--- config.mk ---
export PLATFORM = ihp-sg13g2
export DESIGN_NAME = pc_sequencer
export DESIGN_NICKNAME = d
export VERILOG_FILES = /design/src/rtl/pc_seq_pkg.sv /design/src/rtl/pc_sequencer_beqadder.sv /design/src/rtl/pc_sequencer.sv
export SDC_FILE = /design/constraint.sdc
export NUM_CORES = 1
export LEC_CHECK = 0
export ABC_AREA = 1
export BUFFER_PORTS_ARGS = -buffer_cell sg13g2_buf_2
export CAP_MARGIN = 20
export CORE_UTILIZATION = 45
export CTS_BUF_LIST = sg13g2_buf_8
export CTS_CLUSTER_DIAMETER = 150
export DETAILED_ROUTE_END_ITERATION = 10
export GPL_ROUTABILITY_DRIVEN = 0
export PLACE_DENSITY = 0.69
export RECOVER_POWER = 25
export SKIP_LAST_GASP = 1
export SLEW_MARGIN = 5
export SYNTH_ARGS = -nofsm -noshare
export SYNTH_HDL_FRONTEND = slang
export SYNTH_SLANG_ARGS = --single-unit
--- constraint.sdc ---
create_clock -name Clk -period 5.5 [get_ports Clk]
set_clock_uncertainty 0.1 [all_clocks]
set_input_delay 0.825 -clock Clk [delete_from_list [all_inputs] [get_ports Clk]]
set_output_delay 0.825 -clock Clk [all_outputs]
set_load 0.1 [all_outputs]
--- src/rtl/pc_seq_pkg.sv ---
// Shared definitions for the PC sequencer: FSM states, instruction size and reset default.
package pc_seq_pkg;

  typedef enum logic [1:0] {
    ST_IDLE  = 2'd0,
    ST_RUN   = 2'd1,
    ST_FLUSH = 2'd2
  } pc_state_t;

  localparam int unsigned INSTR_BYTES      = 4;
  localparam logic [31:0] DEFAULT_RESET_PC = 32'h0000_0000;

endpackage

--- src/rtl/pc_sequencer_beqadder.sv ---
// Plain two-operand adder shared with the BEQ target path; reused here as the PC incrementer.
module BEQAdder #(
  parameter int unsigned WIDTH = 32
) (
  input  logic [WIDTH-1:0] ValueIn1,
  input  logic [WIDTH-1:0] ValueIn2,
  output logic [WIDTH-1:0] ValueOut
);

  assign ValueOut = ValueIn1 + ValueIn2;

endmodule

--- src/rtl/pc_sequencer.sv ---
// Fetch PC sequencer: sequential +4 fetch, BEQ redirects with a one-entry stall buffer,
// and a fixed-length flush window after every redirect.
module pc_sequencer
  import pc_seq_pkg::*;
#(
  parameter logic [31:0] RESET_PC     = DEFAULT_RESET_PC,
  parameter int unsigned FLUSH_CYCLES = 2
) (
  input  logic        Clk,
  input  logic        Reset_n,
  input  logic        Stall,
  input  logic        BranchValid,
  input  logic        BranchTaken,
  input  logic [31:0] BranchTarget,
  output logic [31:0] PCOut,
  output logic [31:0] PCPlus4,
  output logic        FetchValid,
  output logic        Flush,
  output logic        BranchAck,
  output logic        AlignErr
);

  pc_state_t   r_state, w_state_nxt;
  logic [31:0] r_pc, w_pc_nxt;
  logic [2:0]  r_flush_cnt, w_flush_cnt_nxt;
  logic        r_pend_valid, w_pend_valid_nxt;
  logic [31:0] r_pend_target, w_pend_target_nxt;
  logic        r_ack, w_ack_nxt;
  logic        r_align_err, w_align_err_nxt;

  logic [31:0] w_pc_plus4;
  logic        w_accept;
  logic        w_take_now;
  logic        w_pend_cap;
  logic        w_pend_apply;
  logic        w_redirect;
  logic [31:0] w_target;

  BEQAdder #(.WIDTH(32)) u_pc_inc (
    .ValueIn1 (r_pc),
    .ValueIn2 (32'(INSTR_BYTES)),
    .ValueOut (w_pc_plus4)
  );

  // Only RUN accepts branches; a full pending slot blocks any newer one so the older wins.
  assign w_accept     = (r_state == ST_RUN) && BranchValid && !r_pend_valid;
  assign w_take_now   = w_accept && BranchTaken && !Stall;
  assign w_pend_cap   = w_accept && BranchTaken && Stall;
  assign w_pend_apply = (r_state == ST_RUN) && r_pend_valid && !Stall;
  assign w_redirect   = w_take_now || w_pend_apply;
  assign w_target     = r_pend_valid ? r_pend_target : BranchTarget;

  always_ff @(posedge Clk) begin
    if (!Reset_n) begin
      r_state       <= ST_IDLE;
      r_pc          <= RESET_PC;
      r_flush_cnt   <= '0;
      r_pend_valid  <= 1'b0;
      r_pend_target <= '0;
      r_ack         <= 1'b0;
      r_align_err   <= 1'b0;
    end else begin
      r_state       <= w_state_nxt;
      r_pc          <= w_pc_nxt;
      r_flush_cnt   <= w_flush_cnt_nxt;
      r_pend_valid  <= w_pend_valid_nxt;
      r_pend_target <= w_pend_target_nxt;
      r_ack         <= w_ack_nxt;
      r_align_err   <= w_align_err_nxt;
    end
  end

  always_comb begin
    w_state_nxt       = r_state;
    w_pc_nxt          = r_pc;
    w_flush_cnt_nxt   = r_flush_cnt;
    w_pend_valid_nxt  = r_pend_valid;
    w_pend_target_nxt = r_pend_target;
    w_ack_nxt         = w_accept;
    w_align_err_nxt   = r_align_err;

    unique case (r_state)
      ST_IDLE: begin
        w_state_nxt = ST_RUN;
      end
      ST_RUN: begin
        if (w_redirect) begin
          w_pc_nxt         = {w_target[31:2], 2'b00};
          w_state_nxt      = ST_FLUSH;
          w_flush_cnt_nxt  = 3'(FLUSH_CYCLES);
          w_pend_valid_nxt = 1'b0;
          if (w_target[1:0] != 2'b00) w_align_err_nxt = 1'b1;
        end else begin
          if (!Stall) w_pc_nxt = w_pc_plus4;
          if (w_pend_cap) begin
            w_pend_valid_nxt  = 1'b1;
            w_pend_target_nxt = BranchTarget;
          end
        end
      end
      ST_FLUSH: begin
        // The flush window is time-based, so it drains even while the PC is held.
        if (!Stall) w_pc_nxt = w_pc_plus4;
        w_flush_cnt_nxt = r_flush_cnt - 3'd1;
        if (r_flush_cnt <= 3'd1) begin
          w_flush_cnt_nxt = '0;
          w_state_nxt     = ST_RUN;
        end
      end
      default: begin
        w_state_nxt = ST_IDLE;
      end
    endcase
  end

  assign PCOut      = r_pc;
  assign PCPlus4    = w_pc_plus4;
  assign FetchValid = (r_state != ST_IDLE);
  assign Flush      = (r_state == ST_FLUSH);
  assign BranchAck  = r_ack;
  assign AlignErr   = r_align_err;

endmodule
; After elaboration in Yosys (flattened, before gate mapping)
; Index checks and enable logic that the tools add are counted.
[totals]
wordCells = 47
in_bits = 37
output_inout_bits = 68
regBits = 72
[op_classes]
n_eq_ne = 4
bitwise = 1
order_cmp = 1
reduce_logical = 20
n_addsub = 2
n_mux = 12
[ops]
columns = cell, count
row1 = 32-bit two-way mux, 3
row2 = 32-bit one-hot mux with 2 select lines, 1
row3 = 32-bit by 3-bit adder with 32-bit output (second input constant), 1
row4 = 2-bit nonzero test, 4
row5 = 1-bit logical AND, 7
row6 = 3-bit two-way mux, 2
row7 = 2-bit one-hot mux with 3 select lines, 1
row8 = 3-bit one-hot mux with 2 select lines, 1
row9 = 2-bit AND reduction, 3
row10 = 3-bit AND reduction, 2
row11 = 2-bit two-way mux, 2
row12 = 3-bit by 1-bit <= comparator with 1-bit output (second input constant), 1
row13 = 3-bit by 1-bit subtractor with 3-bit output (second input constant), 1
row14 = 2-bit by 1-bit equality test with 1-bit output (second input constant), 1
row15 = 2-bit equality test (second input constant), 1
row16 = 1-bit zero test, 2
row17 = 2-bit zero test, 1
row18 = 1-bit two-way mux, 2
row19 = 2-bit by 1-bit inequality test with 1-bit output (second input constant), 1
row20 = 2-bit inequality test (second input constant), 1
row21 = 1-bit logical OR, 1
row22 = 1-bit inverter, 1

; Longest topological paths before layout
; Gate-level depths: netlist of run 1.
[depth]
word_depth = 8
ltp_mapped = 14
depth_no_buf = 14

; Hierarchy
; Synthesis of run 1 repeated with hierarchy kept, for this count alone.
[hier_totals]
hier_cells = 805
hier_area_um2 = 9855.8
[by_module_without_submodules]
columns = mod, area_each_um2, n_inst, seq_area_each_um2, cells_per_inst
row1 = pc_sequencer, 7399.1, 1, 3527.2, 526
row2 = BEQAdder, 2456.7, 1, 0.0, 279

; Worst setup path after synthesis of run 1
; Ideal clock, no wire load.
[synth_path]
path_type = register -> output
from = register r_pc[2], in the netlist PCOut[2]
to = output PCPlus4[27]
path_slack_ns = 1.554
n_path_buf = 0
stages_incl_launch_ff = 13
required_ns = 4.575
arrival_ns = 3.021
cell_sequence = dfrbpq_1 -> nand2_2 -> nor3_2 -> nand4_1 -> nor3_2 -> nand4_1 -> nor3_2 -> nand4_1 -> nor3_2 -> nand4_1 -> nor2_2 -> nand2_2 -> xnor2_1
[synth_via]
elab_chain_cells = 1
[synth_rtl]
columns = element, line
row1 = from (decl), pc_sequencer.sv:24  ; logic [31:0] r_pc, w_pc_nxt;
row2 = from (signal assigned), pc_sequencer.sv:64  ; r_pc <= w_pc_nxt;
row3 = 32-bit by 3-bit adder with 32-bit output, pc_sequencer_beqadder.sv:10  ; assign ValueOut = ValueIn1 + ValueIn2;
row4 = to (decl), pc_sequencer.sv:16  ; output logic [31:0] PCPlus4,
; No other way between the ends.

; Worst setup path in the final report of run 1
[layout_path]
from = register r_pc[2], in the netlist PCOut[2]
to = output PCPlus4[31]
; Same word-level chain as after synthesis.

==> impl_metrics.json, run 1 <==
{
  "initial_utilization_pct": 46.3,
  "switchingPower_w": 0.000376,
  "maxSlewHeadroom_pct": 81.6,
  "routedLengthmetal2_um": 9460,
  "fmax_mhz": 244,
  "diodes": 0,
  "grt_pass1_wl_um": 26800,
  "crit_fanout": 5,
  "power.density_nw_per_um2": 150,
  "drv_cap": 0,
  "syn_inst": 519,
  "ctsHoldBuffers": 0,
  "swShare_pct": 27.2,
  "viasPerCell": 5.74,
  "dr_total_vias": 4147,
  "total_power_w": 0.00138,
  "ant_nets": 0,
  "top_layer_used": "Metal5",
  "dieWidth_um": 163,
  "slew_viol_final": 0,
  "pwr-share-seq_pct": 53.4,
  "violations": "fanout limit",
  "rsz0062_at_grt": "no",
  "status": "complete, but fails checks",
  "power_frac_clock_pct": 27.4,
  "postCtsSetupRepairBufs": 0,
  "min_period_over_period_pct": 74.7,
  "syn_area_um2": 7370,
  "drt_iter0_drc": 315,
  "path_common_cell": "nor3_2",
  "drive_gt1_share_pct": 14.9,
  "cts_buffers": 17,
  "clk_pin_slew_ps": 30,
  "ir_drop_mv": 2.89,
  "synth_area_leaders": "dfrbpq_1 (47%), a21oi_1 (11%), a221oi_1 (7.3%)",
  "num-nets-final": 752,
  "final-instance-count-excl-fill": 723,
  "row_count": 33,
  "clock_path_buffers": 2,
  "cts_root_buf": "buf_8",
  "setup_viol": 0,
  "cp-start-kind": "register",
  "drt_pass1_iterations": 5,
  "htreeDepth": 4,
  "syn_avg_cell_area_um2": 14.2,
  "crit_type": "reg2out",
  "ys_seq_elements": 70,
  "clock-sinks": 70,
  "drv_fanout": 1,
  "wl_metal4_um": 718,
  "route.detailed.drc": 0,
  "synth_warnings": 1,
  "arrival_ps": 3180,
  "p_comb_share_pct": 19.1,
  "yosysTopAreaCellShare_pct": 46.5,
  "cp_cell_sequence": "nand2_2 -> nor3_2 -> nand4_1 -> nor3_2 -> nand4_1 -> nor3_2 -> nand4_1 -> nor3_2 -> nand4_1 -> nor3_2 -> nand2_2 -> nand2_1 -> and2_1 -> buf_2",
  "worst_pin_slew_ps": 461,
  "dp_hpwl_um": 13800,
  "routed_wl_um": 17100,
  "route.metal3.wl_um": 6880,
  "grt.overflow.total": 0,
  "ff2ff_setup_slack_ps": 2410,
  "yosys.cell_types.count": 27,
  "layout-area-overhead-vs-synth_pct": 25.5,
  "core_um2": 15900,
  "worst_path_max_delay_cell": "nand4_1",
  "fin_setup_tns_ps": 0,
  "hold_class": "reg2reg",
  "synth_ff_type": "dfrbpq_1",
  "worst_ep_required_time_ps": 4580,
  "synth_area_leader_cell": "dfrbpq_1",
  "dpl_cell_area_um2": 8830,
  "antenna_found_initial": 0,
  "clock_latency_ps": 220,
  "hold_violations": 0,
  "wl_per_cell_um": 23.6,
  "dp_cells": 696,
  "grt_pass1_vias": 4057,
  "cts_tree": "done",
  "cts_resized": 0,
  "finalInstanceArea_um2": 9250,
  "fillers": 913,
  "io_buffer_count": 100,
  "end_kind": "primary output",
  "critPathMaxStageDelay_ps": 330,
  "ios": 105,
  "p_leak_nw": 454,
  "design.die.area_um2": 26600,
  "grt_max_degree": 17,
  "p_int_w": 0.00101,
  "grt.total_usage_pct": 8.95,
  "chipHeight_um": 163,
  "yosysSeqAreaShare_pct": 46.5,
  "tap_cells": 0,
  "min_period_ps": 4110
}
==> final cells by class <==
class                   instances  area, um^2  share of cell area, %
multi-input cells             339        3260                   35.3
tie cells                      74         537                   5.81
flip-flops and latches         70        3430                   37.1
repair buffers                146        1200                   13.0
clock inverters                10        54.4                  0.588
clock buffers                  17         401                   4.33
inverters                      67         365                   3.94
==> cell usage after synthesis, drive strengths merged (2+ instances only) <==
cell type  count
xor2           2
a22oi          2
nand3          7
nor2          48
nor2b          8
and2           4
nand4          4
a21oi         87
nor3           6
nand2         57
dfrbpq        70
a221oi        37
buf           41
inv           67
xnor2         15
o21ai         55
nand2b         4
==> stage by stage <==
| step | utilization, % | hold slack [ps] | setup slack, ps |
|---|---|---|---|
| after floorplan | - | 166 | 1550 |
| after global placement | 55.5 | 176 | 1890 |
| after detailed placement | 55.5 | 178 | 1680 |
| after CTS | 58.3 | 189 | 1430 |
| after global routing | 58.1 | 208 | 1120 |
| final | 58.1 | 188 | 1390 |
==> placed cells by master (no fill, tap or decap), drive strengths merged <==
cell type	n
xnor2	15
o21ai	55
xor2	2
and2	4
a21oi	87
nor2b	8
a221oi	37
nand4	4
tielo	4
dfrbpq	70
buf	163
a21o	1
and3	1
nor4	1
nand2b	4
nor2	48
a22oi	2
inv	77
tiehi	70
nor3	6
nand3	7
nand2	57
==> cells by family after synthesis <==
family | after synthesis | share of synthesized area, %
AO/OA/AOI/OAI | 182 | 25.3
XOR/XNOR | 17 | 3.35
buffers and inverters | 108 | 9.01
flip-flops | 70 | 46.5
other | 2 | 0.197
AND/OR/NAND/NOR | 140 | 15.6
==> metal layers <==
layer | vias up | global-route usage (%)
Metal1 | 2142 | -
Metal2 | 1858 | 24.5
Metal3 | 143 | 12.5
Metal4 | 4 | 0.121
Metal5 | - | 0
==> registers in the layout (all words and copies together), names as in the netlist <==
signal         flops
r_pend_valid       1
r_flush_cnt        3
PCOut             30
r_state            2
AlignErr           1
BranchAck          1
r_pend_target     32
==> critical path, delay by kind of cell (launching register included) <==
kind / cells / cell delay [ps]
buf+inv: 1 / 210
simple gates: 13 / 2510
flops: 1 / 230
==> power groups by stage <==
stage / sequential [W] / combinational, W / clock (W)
after global placement: 0.000745 / 0.000264 / 0
after global routing: 0.000741 / 0.000283 / 0.000407
after detailed placement: 0.000745 / 0.000267 / 0
final: 0.000739 / 0.000265 / 0.000379
after floorplan: 0.000803 / 0.000143 / 0
after CTS: 0.000739 / 0.000267 / 0.000385
==> path summary, 6_finish.rpt <==
kind                            cells after the start             start          endpoint
worst max register to register                     14          PCOut[2]         PCOut[30]
worst max-delay path                               14          PCOut[2]       PCPlus4[31]
worst min register to register                      2  r_pend_target[6]  r_pend_target[6]
worst min-delay path                                2  r_pend_target[6]  r_pend_target[6]
Note: power is estimated with default switching activity, not from simulation.
==> run 2: changes to the inputs <==
==> constraint.sdc (replaced) <==
create_clock -name Clk -period 4.1 [get_ports Clk]
set_clock_uncertainty 0.1 [all_clocks]
set_input_delay 0.615 -clock Clk [delete_from_list [all_inputs] [get_ports Clk]]
set_output_delay 0.615 -clock Clk [all_outputs]
set_load 0.1 [all_outputs]
==> run 2 against run 1 <==
Sequential power grew 34%. Flip-flop and latch count did not move. Combinational power increased by 34%. Cell area about the same. Cell count up 0.28%. Die area is the same. Clock power rose by 33%. The run still ends with fanout limit unresolved.
==> impl_metrics.json, run 2 (synthesis results as in run 1) <==
{
  "worst_pin_slew_ps": 448,
  "layout_common_cells": "a21oi_1 (86), buf_1 (78), inv_1 (77), dfrbpq_1 (70), tiehi (70)",
  "dpl_cell_area_um2": 8830,
  "drv_cap": 0,
  "row_count": 33,
  "wl_per_cell_um": 23.6,
  "worst_slack_ps": 337,
  "cp_top_family": "simple AND/OR/NAND/NOR gates",
  "cp-startpoint": "PCOut[2]",
  "power.density_nw_per_um2": 200,
  "multi_input_area_um2": 3260,
  "worst_path_max_delay_cell": "nand4_1",
  "slew_viol_final": 0,
  "drv_fanout": 1,
  "layout_commonest_cell": "a21oi_1",
  "grt_pass1_wl_um": 26700,
  "dp_hpwl_um": 13900,
  "ir_drop_mv": 2.66,
  "tap_cells": 0,
  "fillers": 921,
  "maxSlewHeadroom_pct": 82.1,
  "p_comb_share_pct": 19.1,
  "regArea_um2": 3430,
  "diodes": 0,
  "viasPerCell": 5.71,
  "pwr-share-seq_pct": 53.6,
  "critPathMaxStageDelay_ps": 290,
  "cts_tree": "done",
  "drt_pass1_iterations": 4,
  "ctsHoldBuffers": 0,
  "grt_pass1_vias": 4059,
  "r2r_start": "PCOut[2]",
  "design.die.area_um2": 26600,
  "ios": 105,
  "power_frac_clock_pct": 27.3,
  "htreeDepth": 4,
  "antenna_found_initial": 0,
  "switchingPower_w": 0.000501,
  "core_um2": 15900,
  "ant_nets": 0,
  "hold_class": "reg2reg",
  "crit_type": "reg2out",
  "dieWidth_um": 163,
  "route.detailed.drc": 0,
  "drt_iter0_drc": 325,
  "hp-start": "r_pend_target[26]",
  "cp_cell_sequence": "nand2_2 -> nor3_2 -> nand4_1 -> buf_4 -> nor3_2 -> nand4_1 -> nor3_2 -> nand4_1 -> nor3_2 -> nand4_1 -> nor3_2 -> nand2_2 -> nand2_1 -> and2_1 -> buf_2",
  "setup_viol": 0,
  "drive_gt1_share_pct": 13.7,
  "dp_cells": 696,
  "layout-area-overhead-vs-synth_pct": 25.6,
  "initial_utilization_pct": 46.3,
  "grt.overflow.total": 0,
  "worst_ep_required_time_ps": 3380,
  "dr_total_vias": 4142,
  "fmax_mhz": 266,
  "min_period_over_period_pct": 91.8,
  "clk_pin_slew_ps": 30,
  "min_period_ps": 3760,
  "crit_fanout": 5,
  "hold_violations": 0,
  "cts_resized": 0,
  "cp-start-kind": "register",
  "final_util_pct": 58.1,
  "p_int_w": 0.00135,
  "grt_max_degree": 17,
  "path_common_cell": "nor3_2",
  "swShare_pct": 27.1,
  "largest_register_ffs": 32,
  "dp_slack_ps": 422,
  "routed_wl_um": 17100,
  "fin_setup_tns_ps": 0,
  "final-instance-count-excl-fill": 725,
  "grt.total_usage_pct": 8.93,
  "end_kind": "primary output",
  "finalInstanceArea_um2": 9260,
  "cts_root_buf": "buf_8",
  "cp_num_buf_inv": 2,
  "top_register": "r_pend_target",
  "chipHeight_um": 163,
  "cts_buffers": 17,
  "violations": "fanout limit",
  "clock-sinks": 70,
  "num-nets-final": 754,
  "clock_path_buffers": 2,
  "arrival_ps": 3050,
  "io_buffer_count": 100,
  "status": "complete, but fails checks",
  "p_leak_nw": 451,
  "clock_latency_ps": 230
}
==> run 2: cell types whose count changed in the layout (fill, tap and decap cells not counted) <==
cell   previous run  this run
buf_4             0         1
buf_1            67        78
buf_2            79        69
==> run 2: what timing repair did <==
action,4_1_cts,5_1_grt
endpoints found under the hold margin,0,0
setup buffers,0,2
setup endpoints to repair,0,6
==> run 2: routing by layer <==
metal | track usage [%] | routed length [um]
Metal5 | 0 | 0
Metal4 | 0.724 | 1080
Metal3 | 12.3 | 6800
Metal2 | 24.2 | 9210
==> run 2: cell type report <==
class / count / area share [%]
Multi-Input combinational cell: 339 / 35.2
Timing Repair Buffer: 148 / 13.0
Inverter: 67 / 3.94
Clock inverter: 10 / 0.588
Clock buffer: 17 / 4.33
Tie cell: 74 / 5.80
Sequential cell: 70 / 37.1
==> run 2: per-stage QoR <==
step                hold WS (ps)  total power, W
global placement             176         0.00135
detailed placement           180         0.00136
global route                 206         0.00191
finish                       188         0.00185
floorplan                    166         0.00127
CTS                          189         0.00186
==> run 2: worst min-delay path, delay by kind of cell, from the launching register on <==
| family | cells | cell delay [ps] |
|---|---|---|
| DFF | 1 | 170 |
| AOI/OAI and AO/OA | 1 | 50 |
| buffers and inverters | 1 | 40 |
==> run 2: path summary, 6_finish.rpt <==
check	endpoint	depth (start not counted)	slack (ps)
max	PCPlus4[31]	15	340
min	r_pend_target[26]	2	190
max reg2reg	PCOut[31]	15	1150
min reg2reg	r_pend_target[26]	2	190
==> run 2: power by group through the flow <==
| stage | logic, W | clock network [W] | registers, W |
|---|---|---|---|
| finish | 0.000354 | 0.000505 | 0.000992 |
| CTS | 0.000359 | 0.000513 | 0.000992 |
| global placement | 0.000354 | 0 | 0.000998 |
| global route | 0.000378 | 0.000541 | 0.000995 |
| floorplan | 0.000192 | 0 | 0.00108 |
| detailed placement | 0.000358 | 0 | 0.00100 |
==> run 3: changes to the inputs <==
--- a/config.mk
+++ b/config.mk
@@ -13,8 +13,8 @@
 export CTS_CLUSTER_DIAMETER = 150
 export DETAILED_ROUTE_END_ITERATION = 10
 export GPL_ROUTABILITY_DRIVEN = 0
-export PLACE_DENSITY = 0.69
-export RECOVER_POWER = 25
+export PLACE_DENSITY = 0.72
+export RECOVER_POWER = 100
 export SKIP_LAST_GASP = 1
 export SLEW_MARGIN = 5
 export SYNTH_ARGS = -nofsm -noshare
==> constraint.sdc (replaced) <==
create_clock -name Clk -period 3.1 [get_ports Clk]
set_clock_uncertainty 0.1 [all_clocks]
set_input_delay 0.465 -clock Clk [delete_from_list [all_inputs] [get_ports Clk]]
set_output_delay 0.465 -clock Clk [all_outputs]
set_load 0.1 [all_outputs]
==> run 3 against run 2 <==
The flow still finishes with violations (fanout limit). Sequential power rose by 32%. First-iteration DRC count rose by 15%. Count of clock-buffer cells in the layout did not move. Combinational power rose by 41%. Register-to-register slack got worse by 530 ps. Setup slack got worse by 170 ps. Critical path depth fell by 1. Largest cell class unchanged. Highest routed layer is now Metal5.
==> impl_metrics.json, run 3 (synthesis results as in run 1) <==
{
  "status": "complete, but fails checks",
  "violations": "fanout limit",
  "drt_pass1_iterations": 4,
  "routed_wl_um": 17700,
  "drv_fanout": 1,
  "htreeDepth": 4,
  "p_leak_nw": 439,
  "grt_pass1_wl_um": 27500,
  "maxSlewHeadroom_pct": 81.9,
  "slew_viol_final": 0,
  "dieWidth_um": 163,
  "design.die.area_um2": 26600,
  "layout_commonest_cell": "buf_1",
  "clock-sinks": 70,
  "core_um2": 15900,
  "fmax_mhz": 340,
  "drt_iter0_drc": 375,
  "drv_cap": 0,
  "diodes": 0,
  "cts_buffers": 17,
  "antenna_found_initial": 0,
  "arrival_ps": 2370,
  "layout-area-overhead-vs-synth_pct": 30.7,
  "wl_per_cell_um": 23.9,
  "dp_hpwl_um": 14300,
  "chipHeight_um": 163,
  "ir_drop_mv": 12.4,
  "dr_total_vias": 4180,
  "hold_violations": 0,
  "crit_type": "reg2out",
  "top_register": "r_pend_target",
  "worst_ep_required_time_ps": 2530,
  "grt_pass1_vias": 4109,
  "ant_nets": 0,
  "min_period_over_period_pct": 94.8,
  "ff2ff_setup_slack_ps": 620,
  "initial_utilization_pct": 46.3,
  "end_kind": "primary output",
  "viasPerCell": 5.63,
  "drive_gt1_share_pct": 13.2,
  "num-nets-final": 768,
  "clock_latency_ps": 230,
  "clk_pin_slew_ps": 30,
  "crit_fanout": 5,
  "min_period_ps": 2940,
  "io_buffer_count": 100,
  "ctsHoldBuffers": 0,
  "route.detailed.drc": 0,
  "power.density_nw_per_um2": 258,
  "worst_pin_slew_ps": 455,
  "dpl_cell_area_um2": 9140,
  "setup_viol": 0,
  "grt.total_usage_pct": 9.22,
  "total_power_w": 0.00249,
  "grt_max_degree": 17,
  "layout_common_cells": "buf_1 (103), a21oi_1 (85), inv_1 (81), tiehi (70), dfrbpq_1 (65)",
  "hold_class": "reg2reg",
  "clock_path_buffers": 2,
  "cp-start-kind": "register",
  "tap_cells": 0,
  "grt.overflow.total": 0,
  "largest_register_ffs": 32,
  "cts_root_buf": "buf_8",
  "ios": 105,
  "cts_tree": "done",
  "fillers": 894,
  "finalInstanceArea_um2": 9630,
  "row_count": 33
}
==> run 3: metrics by stage <==
| stage | setup WS [ps] | util [%] | TNS (ps) | hold slack [ps] | std cells |
|---|---|---|---|---|---|
| 6_report | 162 | 60.5 | 0 | 191 | 743 |
| 3_3_place_gp | 199 | 57.4 | 0 | 176 | 700 |
| 2_1_floorplan | -300 | - | -1060 | 166 | 591 |
| 3_5_place_dp | 23.6 | 57.4 | 0 | 181 | 700 |
| 5_1_grt | -28.8 | 60.5 | -66.5 | 207 | 743 |
| 4_1_cts | 67.5 | 60.7 | 0 | 190 | 738 |
==> run 3: power by group <==
part | switching [W] | internal (W)
Clock | 0.000263 | 0.000412
Sequential | 0.0000288 | 0.00128
Combinational | 0.000381 | 0.000118
Total | 0.000673 | 0.00181
==> run 3: layout make-up <==
class,instances,area [um^2],share of cell area (%)
multi-input cells,339,3280,34.0
inverters,67,365,3.79
clock buffers,17,401,4.16
flip-flops and latches,70,3440,35.7
repair buffers,162,1540,16.0
tie cells,74,537,5.58
clock inverters,14,76.2,0.791
==> run 3: path summary, 6_finish.rpt <==
| path | startpoint | to | cells past startpoint |
|---|---|---|---|
| setup / recovery | PCOut[2] | PCPlus4[27] | 14 |
| hold / removal | r_pend_target[7] | r_pend_target[7] | 2 |
| hold reg to reg | r_pend_target[7] | r_pend_target[7] | 2 |
| setup reg to reg | PCOut[2] | PCOut[27] | 16 |
==> run 3: repair_timing <==
| action | 4_1_cts | 5_1_grt |
|---|---|---|
| pin swaps | 9 | 12 |
| setup buffers | 7 | 5 |
| setup endpoints to repair | 6 | 7 |
| gates resized for setup | 0 | 2 |
==> run 3: critical path, stage by stage, from the launching register on <==
cell	delay, ps
dfrbpq_2	210
nand2_2	80
nor3_2	100
nand4_1	190
nor3_2	150
nand4_1	190
nor3_2	130
nand4_1	170
nor3_2	120
nand4_1	180
buf_2	130
nor2_2	90
nand2_2	70
xnor2_1	180
buf_16	140
==> run 3: routing by layer <==
metal | GRT usage [%] | share of wire, % | wire, um
Metal5 | 0 | 0.034 | 6
Metal4 | 0.121 | 5.6 | 992
Metal3 | 13.0 | 41 | 7220
Metal2 | 25.2 | 54 | 9510
